`config.mk`:
```
export PLATFORM = ihp-sg13g2
export DESIGN_NAME = mem_access_stage_flat
export DESIGN_NICKNAME = d
export VERILOG_FILES = /design/src/rtl/cpu_pkg.sv /design/src/rtl/mem_access_stage_if.sv /design/src/rtl/mem_wb_reg.sv /design/src/rtl/mem_access_stage.sv /design/src/flat_wrapper.sv
export SDC_FILE = /design/constraint.sdc
export NUM_CORES = 1
export LEC_CHECK = 0
export BUFFER_PORTS_ARGS = -buffer_cell sg13g2_buf_2
export CORE_UTILIZATION = 40
export CTS_BUF_LIST = sg13g2_buf_8
export DETAILED_ROUTE_END_ITERATION = 8
export PLACE_DENSITY = 0.74
export SLEW_MARGIN = 0
export SYNTH_ARGS = -nofsm -noshare
export SYNTH_HDL_FRONTEND = slang
export SYNTH_HIERARCHICAL = 1
export SYNTH_SLANG_ARGS = --single-unit
```
`constraint.sdc`:
```
create_clock -name clk -period 1.2 [get_ports clk]
set_input_delay 0.24 -clock clk [delete_from_list [all_inputs] [get_ports clk]]
set_output_delay 0.24 -clock clk [all_outputs]
set_load 0.005 [all_outputs]
```
`src/rtl/cpu_pkg.sv`:
```
// Shared types and widths for the MEM pipeline stage.
package cpu_pkg;

  localparam int unsigned WORD_W = 32;
  localparam int unsigned REG_W  = 5;

  typedef enum logic {
    IDLE = 1'b0,
    WAIT = 1'b1
  } state_e;

  // A word access must sit on a 4-byte boundary.
  function automatic logic is_misaligned(input logic [WORD_W-1:0] addr);
    return addr[1:0] != 2'b00;
  endfunction

endpackage

```
`src/rtl/mem_access_stage_if.sv`:
```
// Data-memory request/acknowledge bus between the MEM stage and memory.
interface mem_access_stage_if;

  logic                       memReq;
  logic                       memWe;
  logic [cpu_pkg::WORD_W-1:0] memAddr;
  logic [cpu_pkg::WORD_W-1:0] memWdata;
  logic                       memAck;
  logic [cpu_pkg::WORD_W-1:0] memRdata;

  modport master (
    output memReq, memWe, memAddr, memWdata,
    input  memAck, memRdata
  );

  modport slave (
    input  memReq, memWe, memAddr, memWdata,
    output memAck, memRdata
  );

endinterface

```
`src/rtl/mem_wb_reg.sv`:
```
// MEM/WB pipeline register: full load, bubble insert (RegWrite cleared only),
// with the load-data field updated only when the instruction was a load.
module mem_wb_reg
  import cpu_pkg::*;
(
  input  logic              clk,
  input  logic              rst_n,
  input  logic              load_en,
  input  logic              bubble,
  input  logic              rdata_en,
  input  logic              reg_write_in,
  input  logic              memto_reg_in,
  input  logic [REG_W-1:0]  dest_in,
  input  logic [WORD_W-1:0] alu_in,
  input  logic [WORD_W-1:0] rdata_in,
  output logic              reg_write_out,
  output logic              memto_reg_out,
  output logic [REG_W-1:0]  dest_out,
  output logic [WORD_W-1:0] alu_out,
  output logic [WORD_W-1:0] rdata_out
);

  logic              reg_write_q, reg_write_d;
  logic              memto_reg_q, memto_reg_d;
  logic [REG_W-1:0]  dest_q, dest_d;
  logic [WORD_W-1:0] alu_q, alu_d;
  logic [WORD_W-1:0] rdata_q, rdata_d;

  // Next-state selection: load wins, bubble only kills the register write.
  always_comb begin
    reg_write_d = reg_write_q;
    memto_reg_d = memto_reg_q;
    dest_d      = dest_q;
    alu_d       = alu_q;
    rdata_d     = rdata_q;
    if (load_en) begin
      reg_write_d = reg_write_in;
      memto_reg_d = memto_reg_in;
      dest_d      = dest_in;
      alu_d       = alu_in;
      if (rdata_en) begin
        rdata_d = rdata_in;
      end
    end else if (bubble) begin
      reg_write_d = 1'b0;
    end
  end

  // Pipeline register storage with asynchronous clear.
  always_ff @(posedge clk or negedge rst_n) begin
    if (!rst_n) begin
      reg_write_q <= 1'b0;
      memto_reg_q <= 1'b0;
      dest_q      <= '0;
      alu_q       <= '0;
      rdata_q     <= '0;
    end else begin
      reg_write_q <= reg_write_d;
      memto_reg_q <= memto_reg_d;
      dest_q      <= dest_d;
      alu_q       <= alu_d;
      rdata_q     <= rdata_d;
    end
  end

  assign reg_write_out = reg_write_q;
  assign memto_reg_out = memto_reg_q;
  assign dest_out      = dest_q;
  assign alu_out       = alu_q;
  assign rdata_out     = rdata_q;

endmodule

```
`src/rtl/mem_access_stage.sv`:
```
// MEM pipeline stage: issues data-memory requests, stalls upstream until
// acknowledge or timeout, flags illegal accesses and loads MEM/WB.
module mem_access_stage
  import cpu_pkg::*;
#(
  parameter int unsigned TIMEOUT_CYC = 255
) (
  input  logic              clk,
  input  logic              rst_n,
  input  logic              validIN,
  input  logic              BranchIN,
  input  logic              MemReadIN,
  input  logic              MemtoRegIN,
  input  logic              MemWriteIN,
  input  logic              RegWriteIN,
  input  logic              zeroIN,
  input  logic [REG_W-1:0]  destinationRegisterIN,
  input  logic [WORD_W-1:0] ALUResultIN,
  input  logic [WORD_W-1:0] readData2IN,
  mem_access_stage_if.master bus,
  output logic              stall,
  output logic              PCSrc,
  output logic              RegWriteOUT,
  output logic              MemtoRegOUT,
  output logic [REG_W-1:0]  destinationRegisterOUT,
  output logic [WORD_W-1:0] ALUResultOUT,
  output logic [WORD_W-1:0] readDataOUT,
  output logic              memError
);

  // Last WAIT cycle index before the request is abandoned.
  localparam logic [7:0] TMO_LAST = 8'(TIMEOUT_CYC - 1);

  state_e            state_q, state_d;
  logic [7:0]        cnt_q, cnt_d;
  logic [WORD_W-1:0] addr_q, addr_d;
  logic [WORD_W-1:0] wdata_q, wdata_d;
  logic              we_q, we_d;
  logic              err_q, err_d;

  logic is_mem, bad_op;
  logic req, stall_c;
  logic wb_load, wb_bubble, wb_rdata_en;

  assign is_mem = validIN & (MemReadIN | MemWriteIN);
  assign bad_op = is_mem & ((MemReadIN & MemWriteIN) | is_misaligned(ALUResultIN));

  // Request sequencing, timeout counting and MEM/WB load decisions.
  always_comb begin
    state_d     = state_q;
    cnt_d       = cnt_q;
    addr_d      = addr_q;
    wdata_d     = wdata_q;
    we_d        = we_q;
    err_d       = err_q;
    req         = 1'b0;
    stall_c     = 1'b0;
    wb_load     = 1'b0;
    wb_bubble   = 1'b0;
    wb_rdata_en = 1'b0;
    case (state_q)
      IDLE: begin
        if (!validIN) begin
          wb_bubble = 1'b1;
        end else if (!is_mem) begin
          wb_load = 1'b1;
        end else if (bad_op) begin
          wb_bubble = 1'b1;
          err_d     = 1'b1;
        end else begin
          req     = 1'b1;
          addr_d  = ALUResultIN;
          wdata_d = readData2IN;
          we_d    = MemWriteIN;
          if (bus.memAck) begin
            wb_load     = 1'b1;
            wb_rdata_en = MemReadIN;
          end else begin
            stall_c = 1'b1;
            state_d = WAIT;
            cnt_d   = '0;
          end
        end
      end
      WAIT: begin
        // Ack on the final allowed cycle still completes the access.
        req = 1'b1;
        if (bus.memAck) begin
          wb_load     = 1'b1;
          wb_rdata_en = MemReadIN;
          state_d     = IDLE;
        end else if (cnt_q == TMO_LAST) begin
          wb_bubble = 1'b1;
          err_d     = 1'b1;
          state_d   = IDLE;
        end else begin
          stall_c = 1'b1;
          cnt_d   = cnt_q + 8'd1;
        end
      end
      default: state_d = IDLE;
    endcase
  end

  // FSM, timeout counter, registered request copy and sticky error.
  always_ff @(posedge clk or negedge rst_n) begin
    if (!rst_n) begin
      state_q <= IDLE;
      cnt_q   <= '0;
      addr_q  <= '0;
      wdata_q <= '0;
      we_q    <= 1'b0;
      err_q   <= 1'b0;
    end else begin
      state_q <= state_d;
      cnt_q   <= cnt_d;
      addr_q  <= addr_d;
      wdata_q <= wdata_d;
      we_q    <= we_d;
      err_q   <= err_d;
    end
  end

  // The IDLE request is combinational from the inputs, so reset gates the
  // bus and stall directly to keep them low while rst_n is asserted.
  assign bus.memReq   = rst_n & req;
  assign bus.memWe    = rst_n & req & ((state_q == IDLE) ? MemWriteIN : we_q);
  assign bus.memAddr  = !rst_n ? '0 :
                        ((state_q == IDLE) && req) ? ALUResultIN : addr_q;
  assign bus.memWdata = !rst_n ? '0 :
                        ((state_q == IDLE) && req) ? readData2IN : wdata_q;

  assign stall    = rst_n & stall_c;
  assign PCSrc    = BranchIN & zeroIN & validIN;
  assign memError = err_q;

  mem_wb_reg u_mem_wb_reg (
    .clk           (clk),
    .rst_n         (rst_n),
    .load_en       (wb_load),
    .bubble        (wb_bubble),
    .rdata_en      (wb_rdata_en),
    .reg_write_in  (RegWriteIN),
    .memto_reg_in  (MemtoRegIN),
    .dest_in       (destinationRegisterIN),
    .alu_in        (ALUResultIN),
    .rdata_in      (bus.memRdata),
    .reg_write_out (RegWriteOUT),
    .memto_reg_out (MemtoRegOUT),
    .dest_out      (destinationRegisterOUT),
    .alu_out       (ALUResultOUT),
    .rdata_out     (readDataOUT)
  );

endmodule

```
`src/flat_wrapper.sv`:
```
// flat-port wrapper written by rule: the top's interface ports become plain ports
module mem_access_stage_flat import cpu_pkg::*;
#(
  parameter int unsigned TIMEOUT_CYC = 255
)
  (clk, rst_n, validIN, BranchIN, MemReadIN, MemtoRegIN, MemWriteIN, RegWriteIN, zeroIN, destinationRegisterIN, ALUResultIN, readData2IN, stall, PCSrc, RegWriteOUT, MemtoRegOUT, destinationRegisterOUT, ALUResultOUT, readDataOUT, memError, bus_memReq, bus_memWe, bus_memAddr, bus_memWdata, bus_memAck, bus_memRdata);
  mem_access_stage_if bus_i ();
  input  logic clk;
  input  logic rst_n;
  input  logic validIN;
  input  logic BranchIN;
  input  logic MemReadIN;
  input  logic MemtoRegIN;
  input  logic MemWriteIN;
  input  logic RegWriteIN;
  input  logic zeroIN;
  input  logic [REG_W-1:0] destinationRegisterIN;
  input  logic [WORD_W-1:0] ALUResultIN;
  input  logic [WORD_W-1:0] readData2IN;
  output logic stall;
  output logic PCSrc;
  output logic RegWriteOUT;
  output logic MemtoRegOUT;
  output logic [REG_W-1:0] destinationRegisterOUT;
  output logic [WORD_W-1:0] ALUResultOUT;
  output logic [WORD_W-1:0] readDataOUT;
  output logic memError;
  output wire logic [$bits(bus_i.memReq)-1:0] bus_memReq;
  output wire logic [$bits(bus_i.memWe)-1:0] bus_memWe;
  output wire logic [$bits(bus_i.memAddr)-1:0] bus_memAddr;
  output wire logic [$bits(bus_i.memWdata)-1:0] bus_memWdata;
  input wire logic [$bits(bus_i.memAck)-1:0] bus_memAck;
  input wire logic [$bits(bus_i.memRdata)-1:0] bus_memRdata;
  assign bus_memReq = bus_i.memReq;
  assign bus_memWe = bus_i.memWe;
  assign bus_memAddr = bus_i.memAddr;
  assign bus_memWdata = bus_i.memWdata;
  assign bus_i.memAck = bus_memAck;
  assign bus_i.memRdata = bus_memRdata;
  mem_access_stage #(.TIMEOUT_CYC(TIMEOUT_CYC)) u_core (.clk(clk), .rst_n(rst_n), .validIN(validIN), .BranchIN(BranchIN), .MemReadIN(MemReadIN), .MemtoRegIN(MemtoRegIN), .MemWriteIN(MemWriteIN), .RegWriteIN(RegWriteIN), .zeroIN(zeroIN), .destinationRegisterIN(destinationRegisterIN), .ALUResultIN(ALUResultIN), .readData2IN(readData2IN), .bus(bus_i), .stall(stall), .PCSrc(PCSrc), .RegWriteOUT(RegWriteOUT), .MemtoRegOUT(MemtoRegOUT), .destinationRegisterOUT(destinationRegisterOUT), .ALUResultOUT(ALUResultOUT), .readDataOUT(readDataOUT), .memError(memError));
endmodule
```
# Word level (Yosys, flattened, before mapping)
# Index checks and enable logic that the tools add are counted.
[totals]
reg_bits = 146
inputBits = 111
wordCells = 87
[op_classes]
addsub = 1
n_eq_ne = 9
muxes = 47
bitwise_logic = 12
reduce_logical = 7
[op_table]
columns = ["op", "n"]
rows = [
  ["32-bit 2-to-1 mux", 4],
  ["8-bit 2-to-1 mux", 6],
  ["1-bit 2-to-1 mux", 30],
  ["8-bit case mux with 2 select lines", 1],
  ["2-bit != test (second input constant)", 6],
  ["1-bit case mux with 2 select lines", 6],
  ["8-bit by 1-bit adder with 8-bit output (second input constant)", 1],
  ["1-bit bitwise AND", 8],
  ["8-bit == test (second input constant)", 1],
  ["6-bit AND reduction", 1],
  ["5-bit AND reduction", 1],
  ["2-bit by 1-bit != test with 1-bit output (second input constant)", 2],
  ["4-bit AND reduction", 1],
  ["2-bit nonzero test", 2],
  ["1-bit inverter", 2],
  ["1-bit bitwise OR", 2],
  ["2-bit AND reduction", 1],
  ["1-bit logical AND", 1],
]

# Depth between registers and ports, before layout
# Gate-level depths: netlist of the first run.
[logic_depth]
word_depth = 10
ltp_mapped = 7

# Cells and area by module
# Netlist of the first run, hierarchy kept.
[by_module_without_submodules]
columns = ["module", "instances", "cells_per_inst", "area_per_inst_um2", "seq_area_each_um2"]
rows = [
  ["mem_access_stage", 1, 306, 6544.4, 3674.2],
  ["mem_wb_reg", 1, 153, 4915.2, 3478.2],
]

# Worst setup path before layout of the first run
# No wires, ideal clock.
[synth_path]
path_type = "in2out"
startpoint = "input port validIN"
endpoint = "output port bus_memAddr[10]"
t_arrival_ns = 0.944
required_time_ns = 0.960
slack_ns = 0.016
path_stages = 6
n_path_buf = 2
cell_sequence = "nor2b_2 nand3_1 buf_8 buf_16 mux2_1 and2_1"
[synth_via]
elab_chain_cells = 9
[synth_lines]
columns = ["item", "line_no", "source"]
rows = [
  ["from (decl)", "flat_wrapper.sv:10", "input logic validIN;"],
  ["1-bit bitwise AND", "mem_access_stage.sv:45", "assign is_mem = validIN & (MemReadIN | MemWriteIN);"],
  ["1-bit bitwise AND", "mem_access_stage.sv:46", "assign bad_op = is_mem & ((MemReadIN & MemWriteIN) | is_misaligned(ALUResultIN));"],
  ["1-bit 2-to-1 mux", "mem_access_stage.sv:67", "end else if (bad_op) begin"],
  ["1-bit 2-to-1 mux", "mem_access_stage.sv:65", "end else if (!is_mem) begin"],
  ["1-bit 2-to-1 mux (*)", "mem_access_stage.sv:63", "if (!validIN) begin"],
  ["1-bit case mux with 2 select lines (*)", "mem_access_stage.sv:61", "case (state_q)"],
  ["1-bit logical AND (*)", "mem_access_stage.sv:129", "((state_q == IDLE) && req) ? ALUResultIN : addr_q;"],
  ["32-bit 2-to-1 mux (*)", "mem_access_stage.sv:129", ""],
  ["32-bit 2-to-1 mux (*)", "mem_access_stage.sv:128", "assign bus.memAddr = !rst_n ? '0 :"],
  ["to (decl)", "flat_wrapper.sv:30", "output wire logic [$bits(bus_i.memAddr)-1:0] bus_memAddr;"],
]
# Every way passes the cells marked *; elsewhere a longest branch is shown, timed or not.

# Worst setup path after layout of the first run
[layout_path]
startpoint = "register u_core.state_q"
endpoint = "output port bus_memWdata[29]"
[layout_via]
elab_chain_cells = 5
[layout_lines]
columns = ["item", "line_no", "source"]
rows = [
  ["from (decl)", "mem_access_stage.sv:34", "state_e state_q, state_d;"],
  ["from (signal assigned)", "mem_access_stage.sv:115", "state_q <= state_d;"],
  ["1-bit inverter (no source line)", "-", ""],
  ["1-bit case mux with 2 select lines", "mem_access_stage.sv:61", ""],
  ["1-bit logical AND (*)", "mem_access_stage.sv:131", "((state_q == IDLE) && req) ? readData2IN : wdata_q;"],
  ["32-bit 2-to-1 mux (*)", "mem_access_stage.sv:131", ""],
  ["32-bit 2-to-1 mux (*)", "mem_access_stage.sv:130", "assign bus.memWdata = !rst_n ? '0 :"],
  ["to (decl)", "flat_wrapper.sv:31", "output wire logic [$bits(bus_i.memWdata)-1:0] bus_memWdata;"],
]
# Marks and branches as above.

==> results.cfg, run 1 <==
[cells_and_area]
area_delta_synth_final_pct = 40.4
diodes = 0
layout_commonest_cell = buf_2
final_cells = 876
most-common-layout-cells = 259 x buf_2, 138 x dfrbpq_1, 133 x mux2_1, 88 x buf_1, 72 x and2_1
drive_above_1_share = 0.408
nNetsFinal = 975

[logic_synthesis]
synth_cell_types = 27
synth_seq_cells = 146
syn-num-nets = 570
yosys_warnings = 5
avgSynthCellArea_um2 = 25.0
ys_seq_area_frac = 0.624
syn-instance-count = 459
synth_area_um2 = 11500

[setup_path]
worstSetupStartpointType = flop
crit_slowest_cell = dfrbpq_2
critPathMaxFanout = 7
path_cells = nor2b_2 -> nand3_1 -> buf_4 -> buf_8 -> buf_16 -> mux2_1 -> and2_1 -> buf_2
cpPeakStageDelay_ps = 190
cp-end-kind = output pin
worst-setup-path-type = reg2out
worstPathRequired_ps = 960
arrival_ps = 1250
reg2reg_slack_ps = 20

[sta]
hold_viol_final = 0
period_share = 1.24
rsz0062_at_grt = yes
tns_ps = -17150
final-setup-viol-count = 67
fmax_mhz = 672
post-route-worst-setup-slack_ps = -287
hold_ws_ps = 105
drv_slew = 0
relSlewSlack = 0.898
tightest_slew_ps = 255
drv_fanout = 1
fin_skew_ps = 2.96
period_needed_ps = 1490

[place]
dpl.cell_count = 785
gp_congestion = 0.574
place_hpwl_mm = 20.3
numPortBuffers = 250

[drt]
firstDrtPassIters = 4
drt-metal2-wl_mm = 13.9
dr.first_iter.drc_count = 184
drc = 0
dr_wl_metal4_um = 331
vias = 4839
ant_nets = 0
routed_wl_mm = 25.9
vias_per_cell = 5.52
avgRoutedWirePerCell_um = 29.6
route.metal3.wl_mm = 11.7

[cts]
path_clk_slew_ps = 30
root_buffer = buf_8
cts.path.max_buffers = 3
cts_tree = done
htree_levels = 5
cts.sinks = 146
ctsHoldBuffers = 0
clk_latency_ps = 300
numCtsBuffers = 49

[die]
initial_core_util = 0.408
rows = 44
ios = 251
tap-cell-count = 0
core_area_um2 = 28100
dieArea_um2 = 41700
fp.dieH_um = 204
die_w_um = 204

[global_routing]
grt_pass1_vias = 5405
grt_max_degree = 17
antenna_found_initial = 0
grt_use_total = 0.0820
grt.overflow.total = 0
grt_pass1_wl_mm = 39.1

[flow_run]
maxCapViolCount = 0

[power_and_ir_drop]
leakage_nw = 895
p_per_area_nw_per_um2 = 943
vdd.ir_drop.worst_uv = 10800
fin_total_pwr_mw = 15.2

[status]
violations = fanout limit, setup timing
status = finished with violations

[worst_hold_path]
worstHoldPathType = in2reg
==> cell usage after synthesis <==
cell,number,area [µm²]
or3_1,1,12.7
nand4_1,3,32.7
nand2b_1,6,54.4
xor2_1,1,14.5
dfrbpq_1,146,7150
buf_2,4,36.3
o21ai_1,17,154
nor2b_2,1,12.7
and3_1,3,38.1
and4_1,1,14.5
inv_1,12,65.3
a22oi_1,3,32.5
buf_1,10,72.6
nor2_1,4,29.0
nor4_1,2,21.8
nand2_2,1,10.9
and2_1,72,653
a21oi_1,5,45.4
nand3_1,9,81.6
buf_8,5,118
nor2b_1,1,9.07
nor3_1,4,36.3
a21oi_2,1,14.5
nor2_2,1,10.9
buf_16,6,272
nand2_1,7,50.8
mux2_1,133,2410
==> flip-flops by register name, summed over array words and instances, names as in the netlist <==
signal,flops
u_core/addr_q,32
u_core/u_mem_wb_reg/alu_out,32
u_core/u_mem_wb_reg/rdata_out,32
u_core/wdata_q,32
u_core/cnt_q,8
u_core/u_mem_wb_reg/dest_out,5
u_core/memError,1
u_core/state_q,1
u_core/u_mem_wb_reg/memto_reg_out,1
u_core/u_mem_wb_reg/reg_write_out,1
u_core/we_q,1
==> where the power goes <==
part	switching, mW	total, mW	internal, mW
clock	1.55	4.57	3.02
sequential	0.332	8.38	8.05
combinational	0.874	2.23	1.36
total	2.76	15.2	12.4
==> per-layer routing <==
layer | global-route usage | share of wire | up-vias
Metal3 | 0.130 | 0.45 | 67
Metal1 | - | - | 2533
Metal4 | 0 | 0.013 | 0
Metal5 | 0 | 0 | -
Metal2 | 0.205 | 0.54 | 2239
==> metrics by stage <==
step           setup WS [ps]  cell area (µm²)   util
5_1_grt                 -377            16100  0.573
4_1_cts                 -286            15800  0.563
2_1_floorplan           15.9            11500      -
6_report                -287            16100  0.573
3_3_place_gp            -228            14300  0.508
3_5_place_dp            -260            14300  0.508
==> cell type report <==
cell class,instances,area (µm²)
Timing Repair Buffer,379,3850
Multi-Input combinational cell,276,3770
Sequential cell,146,7170
Fill cell,1423,12000
Clock buffer,49,1160
Inverter,12,67.1
Clock inverter,14,76.2
==> path summary, 6_finish.rpt <==
check                                 startpoint                                end  cells after the start
min in group asynchronous                  rst_n                  u_core/addr_q[30]                      2
worst min-delay path                  RegWriteIN  u_core/u_mem_wb_reg/reg_write_out                      3
worst max register to register    u_core/state_q  u_core/u_mem_wb_reg/rdata_out[29]                      9
worst max-delay path              u_core/state_q                   bus_memWdata[29]                      8
max in group asynchronous                  rst_n                    u_core/cnt_q[1]                      4
worst min register to register  u_core/addr_q[1]                   u_core/addr_q[1]                      1
==> cell families (layout without fill, tap and decap cells) <==
kind of cell,count (synthesis),after routing,share of synthesized area
and+or+nand+nor,116,116,0.0933
muxes,133,133,0.211
buffers and inverters,37,454,0.0492
DFF,146,146,0.624
xor gates and xnor gates,1,1,0.00127
AOI/OAI and AO/OA,26,26,0.0215
==> worst max-delay path: cells and delay by family, from the launching register on <==
family                 cells  cell delay [ps]
buffers and inverters      4              390
and+or+nand+nor            3              240
DFF                        1              190
muxes                      1              140
==> repair_timing <==
action                     CTS  global route
setup endpoints to repair   85           140
pin swaps                    5            12
setup buffers               20            14
gates resized for setup     18            25
No activity file was read; power rests on OpenSTA's default activity.
==> inputs of run 2 (changes only) <==
--- a/config.mk
+++ b/config.mk
@@ -7,7 +7,7 @@
 export LEC_CHECK = 0
 export BUFFER_PORTS_ARGS = -buffer_cell sg13g2_buf_2
 export CORE_UTILIZATION = 40
-export CTS_BUF_LIST = sg13g2_buf_8
+export CTS_BUF_LIST = sg13g2_buf_8 sg13g2_buf_16
 export DETAILED_ROUTE_END_ITERATION = 8
 export PLACE_DENSITY = 0.74
 export SLEW_MARGIN = 0
==> run 2 against run 1 <==
  * The flow still finishes with violations (fanout limit, setup timing)
  * Global-route usage about the same
  * Design area increased by 3.0%
  * Register-to-register slack got worse by 100 ps
  * First-iteration DRC count decreased by 20%
  * Total power increased by 7.8%
  * Clock-buffer cell count unchanged
  * Critical path depth unchanged
  * Worst setup slack got worse by 78 ps
  * Maximum frequency decreased by 5.0%
  * Sequential share of layout area decreased by 1.3 points
  * Hold slack got worse by 65 ps
  * Largest cell class unchanged
==> results.cfg, run 2 (synthesis results as in run 1) <==
[place]
dpl.cell_count = 785
post-place-ws_ps = -260
numPortBuffers = 250
gp_congestion = 0.574
place_hpwl_mm = 20.3

[setup_path]
reg2reg_to = u_core/u_mem_wb_reg/rdata_out[29]
reg2reg_slack_ps = -80
worstSetupStartpointType = flop
startpoint = u_core/state_q
reg2reg_depth = 9
worst-setup-path-type = reg2out
arrival_ps = 1330
r2r-start = u_core/state_q
crit_end = bus_memWdata[29]
cp-end-kind = output pin
worstPathRequired_ps = 960
critPathMaxFanout = 7

[worst_hold_path]
worstHoldPathType = in2reg

[cells_and_area]
area_delta_synth_final_pct = 44.5
nNetsFinal = 978
final_cells = 879
diodes = 0
most-common-layout-cells = 260 x buf_2, 138 x dfrbpq_1, 133 x mux2_1, 86 x buf_1, 72 x and2_1
fin_util = 0.589
nFillCells = 1376
drive_above_1_share = 0.412
layout_commonest_cell = buf_2

[global_routing]
antenna_found_initial = 0
grt_pass1_vias = 5407
grt_max_degree = 17
grt_use_total = 0.0821
grt_pass1_wl_mm = 39.2
grt.overflow.total = 0

[die]
rows = 44
initial_core_util = 0.408
dieArea_um2 = 41700
die_w_um = 204
core_area_um2 = 28100
fp.dieH_um = 204
ios = 251
tap-cell-count = 0

[drt]
vias = 4889
drc = 0
vias_per_cell = 5.56
dr.first_iter.drc_count = 147
firstDrtPassIters = 4
ant_nets = 0
avgRoutedWirePerCell_um = 29.8
routed_wl_mm = 26.2
dr_wl_metal4_um = 243
drt-metal2-wl_mm = 14.2
route.metal3.wl_mm = 11.8

[power_and_ir_drop]
vdd.ir_drop.worst_uv = 10800
leakage_nw = 884
p_per_area_nw_per_um2 = 988

[sta]
drv_fanout = 1
tightest_slew_ps = 251
period_share = 1.30
fin_skew_ps = 5.27
hold_viol_final = 0
fmax_mhz = 639
rsz0062_at_grt = yes
final-setup-viol-count = 127
drv_slew = 0
period_needed_ps = 1570
relSlewSlack = 0.900
post-route-worst-setup-slack_ps = -366

[cts]
cts_tree = done
cts.path.max_buffers = 3
path_clk_slew_ps = 30
htree_levels = 5
root_buffer = buf_8
numCtsBuffers = 49
cts.sinks = 146
clk_latency_ps = 370

[flow_run]
maxCapViolCount = 0

[status]
violations = fanout limit, setup timing
status = finished with violations
==> run 2: cell types whose count changed in the layout (fill, tap and decap cells not counted) <==
cell	previous run	this run
buf_2	259	260
buf_16	8	26
inv_2	1	0
inv_4	0	1
buf_1	88	86
buf_4	7	8
buf_8	66	51
==> run 2: what timing repair did <==
| action | CTS | global route |
|---|---|---|
| gates resized for setup | 27 | 29 |
| setup buffers | 22 | 15 |
| hold buffers | 0 | 0 |
| pin swaps | 6 | 8 |
| endpoints found under the setup margin | 81 | 138 |
==> run 2: metrics by stage <==
stage	TNS, ps	hold WS (ps)	total power [mW]	instance area [µm²]
5_1_grt	-34950	21.3	16.9	16600
4_1_cts	-21030	25.4	16.4	16200
3_5_place_dp	-27140	272	10.5	14300
6_report	-26170	39.5	16.4	16600
3_3_place_gp	-24750	267	10.4	14300
2_1_floorplan	0	252	9.33	11500
==> run 2: metal layers <==
metal   share of wire  track usage  vias to the layer above
Metal1              -            -                     2539
Metal2           0.54        0.204                     2286
Metal3           0.45        0.132                       62
Metal4         0.0093            0                        2
Metal5         0.0014            0                        -
==> run 2: final cells by class <==
cell class,instances,area [µm²],share of cell area
Sequential cell,146,7170,0.433
Timing Repair Buffer,382,3980,0.240
Multi-Input combinational cell,276,3770,0.228
Clock buffer,49,1500,0.0908
Clock inverter,14,76.2,0.00460
Inverter,12,70.8,0.00427
==> run 2: power by group <==
part           switching (mW)  internal (mW)
registers               0.335           8.05
clock network            1.72           3.98
logic                   0.884           1.39
total                    2.94           13.4
==> run 2: worst max-delay path, cell delays in order (launching register included) <==
cell and delay (ps):
dfrbpq_2 190, nor2b_2 50, nand3_1 90, buf_4 130, buf_8 100, buf_16 80
mux2_1 140, and2_1 100, buf_2 80
==> run 2: how the worst min path moves through the flow <==
stage,startpoint,to,cells past startpoint
2_1_floorplan,u_core/addr_q[0],u_core/addr_q[0],1
3_3_place_gp,u_core/addr_q[0],u_core/addr_q[0],1
3_5_place_dp,u_core/addr_q[1],u_core/addr_q[1],1
4_1_cts,RegWriteIN,u_core/u_mem_wb_reg/reg_write_out,3
5_1_grt,RegWriteIN,u_core/u_mem_wb_reg/reg_write_out,3
6_report,RegWriteIN,u_core/u_mem_wb_reg/reg_write_out,3
==> inputs of run 3 (changes only) <==
--- a/config.mk
+++ b/config.mk
@@ -9,6 +9,7 @@
 export CORE_UTILIZATION = 40
 export CTS_BUF_LIST = sg13g2_buf_8 sg13g2_buf_16
 export DETAILED_ROUTE_END_ITERATION = 8
+export HOLD_SLACK_MARGIN = 0.05
 export PLACE_DENSITY = 0.74
 export SLEW_MARGIN = 0
 export SYNTH_ARGS = -nofsm -noshare
==> run 3 against run 2 <==
  * The run still ends with fanout limit, setup timing unresolved
  * Clock power barely moved
  * Non-clock buffer count up 19
  * Utilization rose by 1.1 points
  * Design area rose by 1.9%
  * Final cell count is 2.2% higher
  * Via count rose by 1.3%
  * Sequential cell count unchanged
  * Total power is 0.34% higher
  * Register-to-register slack barely moved
  * Critical path type unchanged
  * Critical endpoint unchanged
  * Largest power group unchanged
==> results.cfg, run 3 (synthesis results as in run 1) <==
[die]
dieArea_um2 = 41700
tap-cell-count = 0
ios = 251
rows = 44
initial_core_util = 0.408
die_w_um = 204
core_area_um2 = 28100
fp.dieH_um = 204

[status]
violations = fanout limit, setup timing
status = finished with violations

[place]
dpl-instance-area_um2 = 14300
place_hpwl_mm = 20.3
numPortBuffers = 250
gp_congestion = 0.574

[sta]
fin_skew_ps = 5.94
drv_slew = 0
drv_fanout = 1
period_needed_ps = 1560
tns_ps = -25960
post-route-worst-setup-slack_ps = -360
hold_ws_ps = 71.9
rsz0062_at_grt = yes
fmax_mhz = 641
relSlewSlack = 0.900
final-setup-viol-count = 127
period_share = 1.30
hold_viol_final = 0
tightest_slew_ps = 252

[drt]
firstDrtPassIters = 4
avgRoutedWirePerCell_um = 29.7
dr.first_iter.drc_count = 155
vias = 4951
vias_per_cell = 5.51
drc = 0
ant_nets = 0
routed_wl_mm = 26.7

[setup_path]
critPathMaxFanout = 7
cp-end-kind = output pin
cp.depth = 8
path_cells = nor2b_2 -> nand3_1 -> buf_4 -> buf_8 -> buf_16 -> mux2_1 -> and2_1 -> buf_2
path_delay_family = buffers and inverters
arrival_ps = 1320
worst-setup-path-type = reg2out
worstPathRequired_ps = 960
reg2reg_depth = 9
worstSetupStartpointType = flop
crit_slowest_cell = dfrbpq_2
cpPeakStageDelay_ps = 190
crit_buf_inv = 4

[cts]
cts.sinks = 146
numCtsBuffers = 49
root_buffer = buf_8
cts_tree = done
htree_levels = 5
cts.path.max_buffers = 3
clk_latency_ps = 370
path_clk_slew_ps = 30

[worst_hold_path]
hold_path_depth = 2
worstHoldPathType = in2reg

[cells_and_area]
nFillCells = 1353
layout_commonest_cell = buf_2
drive_above_1_share = 0.403
most-common-layout-cells = 260 x buf_2, 138 x dfrbpq_1, 133 x mux2_1, 86 x buf_1, 72 x and2_1
diodes = 0
fin_util = 0.600
fin_area_um2 = 16900
area_delta_synth_final_pct = 47.2
nNetsFinal = 997

[power_and_ir_drop]
leakage_nw = 871
fin_total_pwr_mw = 16.4
p_per_area_nw_per_um2 = 973
vdd.ir_drop.worst_uv = 10800

[global_routing]
grt_max_degree = 17
grt.overflow.total = 0
antenna_found_initial = 0
grt_pass1_vias = 5446
grt_use_total = 0.0829
grt_pass1_wl_mm = 39.6

[flow_run]
maxCapViolCount = 0
run 3: cell types whose count changed in the layout (fill, tap and decap cells not counted), sizes merged:
cell	before	now
dlygate4sd3	0	19
run 3: area by class of cell:
class	instances	area, µm²	share of cell area
clock buffer	49	1500	0.0891
clock inverter	14	76.2	0.00452
multi-input combinational	276	3770	0.223
sequential	146	7170	0.425
timing repair buffer	401	4290	0.254
inverter	12	70.8	0.00419
run 3: report_power, final:
| group | switching [mW] | internal [mW] |
|---|---|---|
| clock | 1.73 | 3.98 |
| combinational | 0.894 | 1.42 |
| sequential | 0.338 | 8.05 |
run 3: what timing repair did:
item | in CTS | in global routing
setup buffers | 22 | 15
pin swaps | 6 | 8
hold buffers | 11 | 8
endpoints found under the hold margin | 11 | 8
endpoints found under the setup margin | 81 | 138
gates resized for setup | 27 | 29
run 3: worst paths after layout:
| kind | startpoint | end | slack, ps |
|---|---|---|---|
| setup / recovery | u_core/state_q | bus_memWdata[29] | -360 |
| hold / removal | ALUResultIN[17] | u_core/u_mem_wb_reg/alu_out[17] | 70 |
| setup reg to reg | u_core/state_q | u_core/u_mem_wb_reg/rdata_out[1] | -90 |
| hold reg to reg | u_core/addr_q[1] | u_core/addr_q[1] | 280 |
| max in group asynchronous | rst_n | u_core/cnt_q[5] | 480 |
| min in group asynchronous | rst_n | u_core/addr_q[30] | 210 |
run 3: per-stage QoR:
| stage | instances | worst slack, ps |
|---|---|---|
| finish | 898 | -360 |
| global route | 898 | -440 |
| floorplan | 459 | 15.9 |
| CTS | 880 | -350 |
| global placement | 785 | -228 |
| detailed placement | 785 | -260 |
run 3: per-layer routing:
| layer | global-route usage | vias to the layer above | wire length [µm] |
|---|---|---|---|
| Metal1 | - | 2578 | - |
| Metal2 | 0.208 | 2313 | 14500 |
| Metal3 | 0.132 | 60 | 11900 |
| Metal4 | 0 | 0 | 290 |
| Metal5 | 0 | - | 0 |
